$ cat config.mk
export PLATFORM = asap7
export DESIGN_NAME = cc_cond_unit
export DESIGN_NICKNAME = d
export VERILOG_FILES = /design/src/rtl/cc_cond_unit.sv
export SDC_FILE = /design/constraint.sdc
export NUM_CORES = 1
export LEC_CHECK = 0
export BUFFER_PORTS_ARGS = -buffer_cell BUFx2_ASAP7_75t_R
export CAP_MARGIN = 10
export CELL_PAD_IN_SITES_DETAIL_PLACEMENT = 2
export CELL_PAD_IN_SITES_GLOBAL_PLACEMENT = 2
export CORE_UTILIZATION = 23
export CORNER = TC
export DETAILED_ROUTE_END_ITERATION = 8
export HOLD_SLACK_MARGIN = 6.0
export MAX_ROUTING_LAYER = M5
export PLACE_DENSITY = 0.82
export SETUP_SLACK_MARGIN = 30.0
export SKIP_LAST_GASP = 1
export SYNTH_ARGS = -nofsm -noshare
export SYNTH_HDL_FRONTEND = slang
export SYNTH_SLANG_ARGS = --single-unit
$ cat constraint.sdc
# times in ps, capacitances in fF
create_clock -name clk -period 265 [get_ports clk]
set_input_delay 0 -clock clk [delete_from_list [all_inputs] [get_ports clk]]
set_output_delay 0 -clock clk [all_outputs]
set_load 0.5 [all_outputs]
$ cat src/rtl/cc_cond_unit.sv
// Condition-code register and branch/cmov condition evaluation for the execute stage (optional stats: CC_PERF_CNT_EN).
// Latency: e_Cnd/e_mispredict combinational from registered CC; CC and M_Cnd update one edge later.
// Backpressure: M_stall holds M_Cnd, M_bubble clears it (wins over stall); the CC write ignores both.
module cc_cond_unit (
   input  logic       clk,
   input  logic       rst_n,
   input  logic [3:0] E_icode,
   input  logic [3:0] E_ifun,
   input  logic       alu_zf,
   input  logic       alu_sf,
   input  logic       alu_of,
   input  logic       m_exc,
   input  logic       W_exc,
   input  logic       M_stall,
   input  logic       M_bubble,
   output logic       cc_zf,
   output logic       cc_sf,
   output logic       cc_of,
   output logic       e_Cnd,
   output logic       e_mispredict,
   output logic       M_Cnd
`ifdef CC_PERF_CNT_EN
   ,
   output logic [31:0] taken_cnt,
   output logic [31:0] ntaken_cnt
`endif
);

   localparam logic [3:0] ICODE_CMOV = 4'd2;
   localparam logic [3:0] ICODE_OPQ  = 4'd6;
   localparam logic [3:0] ICODE_JXX  = 4'd7;

   // An OPq only commits its flags when no older instruction is raising an exception.
   logic set_cc;
   assign set_cc = (E_icode == ICODE_OPQ) && !m_exc && !W_exc;

   // Condition-code register; the reset value reflects a zero result.
   always_ff @(posedge clk or negedge rst_n) begin
      if (!rst_n) begin
         cc_zf <= 1'b1;
         cc_sf <= 1'b0;
         cc_of <= 1'b0;
      end else if (set_cc) begin
         cc_zf <= alu_zf;
         cc_sf <= alu_sf;
         cc_of <= alu_of;
      end
   end

   // Condition evaluated from the registered flags only, so an OPq's own flags affect later instructions.
   logic lt;
   logic cond;
   always_comb begin
      lt   = cc_sf ^ cc_of;
      cond = 1'b0;
      case (E_ifun)
         4'd0:    cond = 1'b1;
         4'd1:    cond = lt | cc_zf;
         4'd2:    cond = lt;
         4'd3:    cond = cc_zf;
         4'd4:    cond = ~cc_zf;
         4'd5:    cond = ~lt;
         4'd6:    cond = ~lt & ~cc_zf;
         default: cond = 1'b0;
      endcase
      e_Cnd = cond && ((E_icode == ICODE_CMOV) || (E_icode == ICODE_JXX));
   end

   // Jumps are predicted taken, so a jXX whose condition fails was mispredicted.
   assign e_mispredict = (E_icode == ICODE_JXX) && !e_Cnd;

   // E-to-M pipeline register for the condition result; bubble beats stall.
   always_ff @(posedge clk or negedge rst_n) begin
      if (!rst_n) begin
         M_Cnd <= 1'b0;
      end else if (M_bubble) begin
         M_Cnd <= 1'b0;
      end else if (!M_stall) begin
         M_Cnd <= e_Cnd;
      end
   end

`ifdef CC_PERF_CNT_EN
   // Branch statistics: count each jXX as it advances into memory; counters wrap naturally.
   always_ff @(posedge clk or negedge rst_n) begin
      if (!rst_n) begin
         taken_cnt  <= '0;
         ntaken_cnt <= '0;
      end else if ((E_icode == ICODE_JXX) && !M_stall && !M_bubble) begin
         if (e_Cnd) begin
            taken_cnt <= taken_cnt + 32'd1;
         end else begin
            ntaken_cnt <= ntaken_cnt + 32'd1;
         end
      end
   end
`endif

endmodule

==> flow_summary.ini <==
[finish]
fill_cells = 159
finalNonFillerCells = 114
drive_above_1_share_pct = 56.1
diodes = 0
syn2layout_area_growth_pct = 84.5
utilization_pct = 44.7
final_nets = 101

[floorplan]
start_util_pct = 24.2
fp.dieH_um = 6.52
core_um2 = 19.4
ioPinCount = 23
dieWidth_um = 6.52
die_area_um2 = 42.5
std_cell_rows = 16

[power]
p_total_mw = 0.0729
leakage_nw = 6.36
p_per_area_nw_per_um2 = 8420
ir_drop_uv = 1670

[synth]
avgSynthCellArea_um2 = 0.117
synth_cells = 40
synth_area_um2 = 4.70
ys_types = 19
yosys_register_bits = 4
ys_seq_area_share_pct = 32.3
yosysWarnings = 1

[critical_path]
critPathLaunchType = flip-flop
worstSetupPathType = flip-flop to output pin
endpoint_kind = output pin
crit_required_ps = 265
cp_max_fo = 3
crit_arrival_ps = 226
ff2ff_setup_slack_ps = 49

[sta]
max_freq_mhz = 4420
finalHoldViolations = 0
finalCritPeriodShare_pct = 85.4
worst_slack_ps = 38.7
worstMarginPinSlew_ps = 33.6
min_period_ps = 226
setup_viol = 0
clock-skew-final_ps = 1.05
rsz0062_at_grt = true
tns_ps = 0
slew_headroom_pct = 89.5
final-max-slew-violation-count = 0

[clocking]
clock_path_buffers = 2
clock_sinks = 4
cts_root_buf = BUFx2
clock_latency_ps = 35
htreeDepth = 1
cts_buffers = 3
cts_tree = built
clk_pin_slew_ps = 10

[global_routing]
grt_max_degree = 7
grt_overflow_total = 0
grt_use_total_pct = 6.07
grt_pass1_wl_um = 238
grt_pass1_vias = 561

[drt]
route.m4.wl_um = 14
drt-wirelength-per-cell_um = 1.24
firstDrtPassIters = 2
final_antenna_net_count = 0
vias = 493
routed_wl_um = 141
vias_per_cell = 4.32
drc = 0
m2Wirelength_um = 47
drt_iter0_markers = 1
wl_m3_um = 68

[placed_design]
place_ws_ps = 66.5
dp_hpwl_um = 110
routabilityCongestion = 0.522
portBuffers = 22
place_inst = 98

[run]
max_cap_violations = 0

[worst_hold_path]
hold_path.class = input port to flip-flop

[outcome]
status = completed
## cells in the mapped netlist, drive strengths merged
library cell,number,area (µm²)
AND2,1,0.0875
AND3,1,0.0875
AO21,1,0.0875
AO221,1,0.146
AO32,1,0.131
AOI21,1,0.117
AOI211,1,0.175
DFFASRHQN,4,1.52
INV,10,0.437
NAND2,4,0.350
NOR2,4,0.350
OA21,3,0.306
OAI21,1,0.117
OR3,2,0.175
OR4,1,0.117
OR5,1,0.117
TIEHI,1,0.0437
XOR2,2,0.335
## what timing repair did
| item | 4_1_cts | 5_1_grt |
|---|---|---|
| hold buffers | 10 | 1 |
| setup endpoints to repair | 0 | 2 |
| resized for setup | 0 | 1 |
| endpoints found under the hold margin | 8 | 1 |
| setup buffers | 0 | 2 |
## worst max-delay path, stage by stage (launching register included)
cell	delay [ps]
DFFASRHQNx1	59
AND3x1	22
OR5x1	48
AOI21x1	21
AOI211x1	20
BUFx3	22
## cells in the final DEF, fill, tap and decap left out
cell type,Yosys,final
BUFx2,0,35
INVx1,10,10
DFFASRHQNx1,4,4
TIEHIx1,1,4
NOR2x1,4,4
NAND2x1,4,4
BUFx3,0,4
OA21x2,3,3
OR3x1,2,2
XOR2x2,1,1
AO21x1,1,1
AO221x1,1,1
OAI21x1,1,1
AND3x1,1,1
XOR2x1,1,1
OR5x1,1,1
AOI21x1,1,1
AND2x2,1,1
AOI211x1,1,1
AO32x2,1,1
OR4x2,1,1
## stage by stage
stage               area (µm²)  hold slack, ps
floorplan                 4.83           -26.7
global placement          7.45           -4.30
detailed placement        7.45           -4.41
CTS                       8.40            6.06
global route              8.66            6.41
finish                    8.66            7.90
## sequential cells by signal, indices dropped and copies added, names as in the netlist
name   cells
cc_of      1
cc_zf      1
cc_sf      1
M_Cnd      1
## layout make-up
class                           count  area [µm²]  share of cell area (%)
Tap cell                           32       0.933                    10.8
Clock buffer                        3       0.219                    2.53
Timing Repair Buffer               36        2.68                    31.0
Inverter                           10       0.437                    5.05
Multi-Input combinational cell     25        2.70                    31.1
Sequential cell                     4        1.52                    17.5
Tie cell                            4       0.175                    2.02
## layer usage
metal	vias up	GRT usage [%]	part of all wire [%]
M2	243	8.04	33
M3	28	8.89	48
M1	209	-	-
M6	0	-	0
M7	-	-	0
M5	0	3.59	7.1
M4	13	2.60	9.9
## cells by family after synthesis
group,count (synthesis),synth area share [%]
DFF,4,32.3
buffers and inverters,10,9.32
xor gates and xnor gates,2,7.14
and+or+nand+nor,14,27.3
other,1,0.932
AOI/OAI and AO/OA,9,23.0
## worst paths after layout
kind,from,endpoint,cells past startpoint
worst max-delay path,cc_zf,e_mispredict,5
worst min-delay path,alu_sf,cc_sf,3
worst max register to register,cc_zf,M_Cnd,5
worst min register to register,cc_of,cc_of,3
max in group asynchronous,rst_n,cc_zf,5
min in group asynchronous,rst_n,cc_sf,5
## power by group
group	internal (mW)	total (mW)	switching, mW
registers	0.0186	0.0203	0.00166
logic	0.0197	0.0338	0.0142
clock network	0.0114	0.0188	0.00742
(Power assumes the default switching activity.)
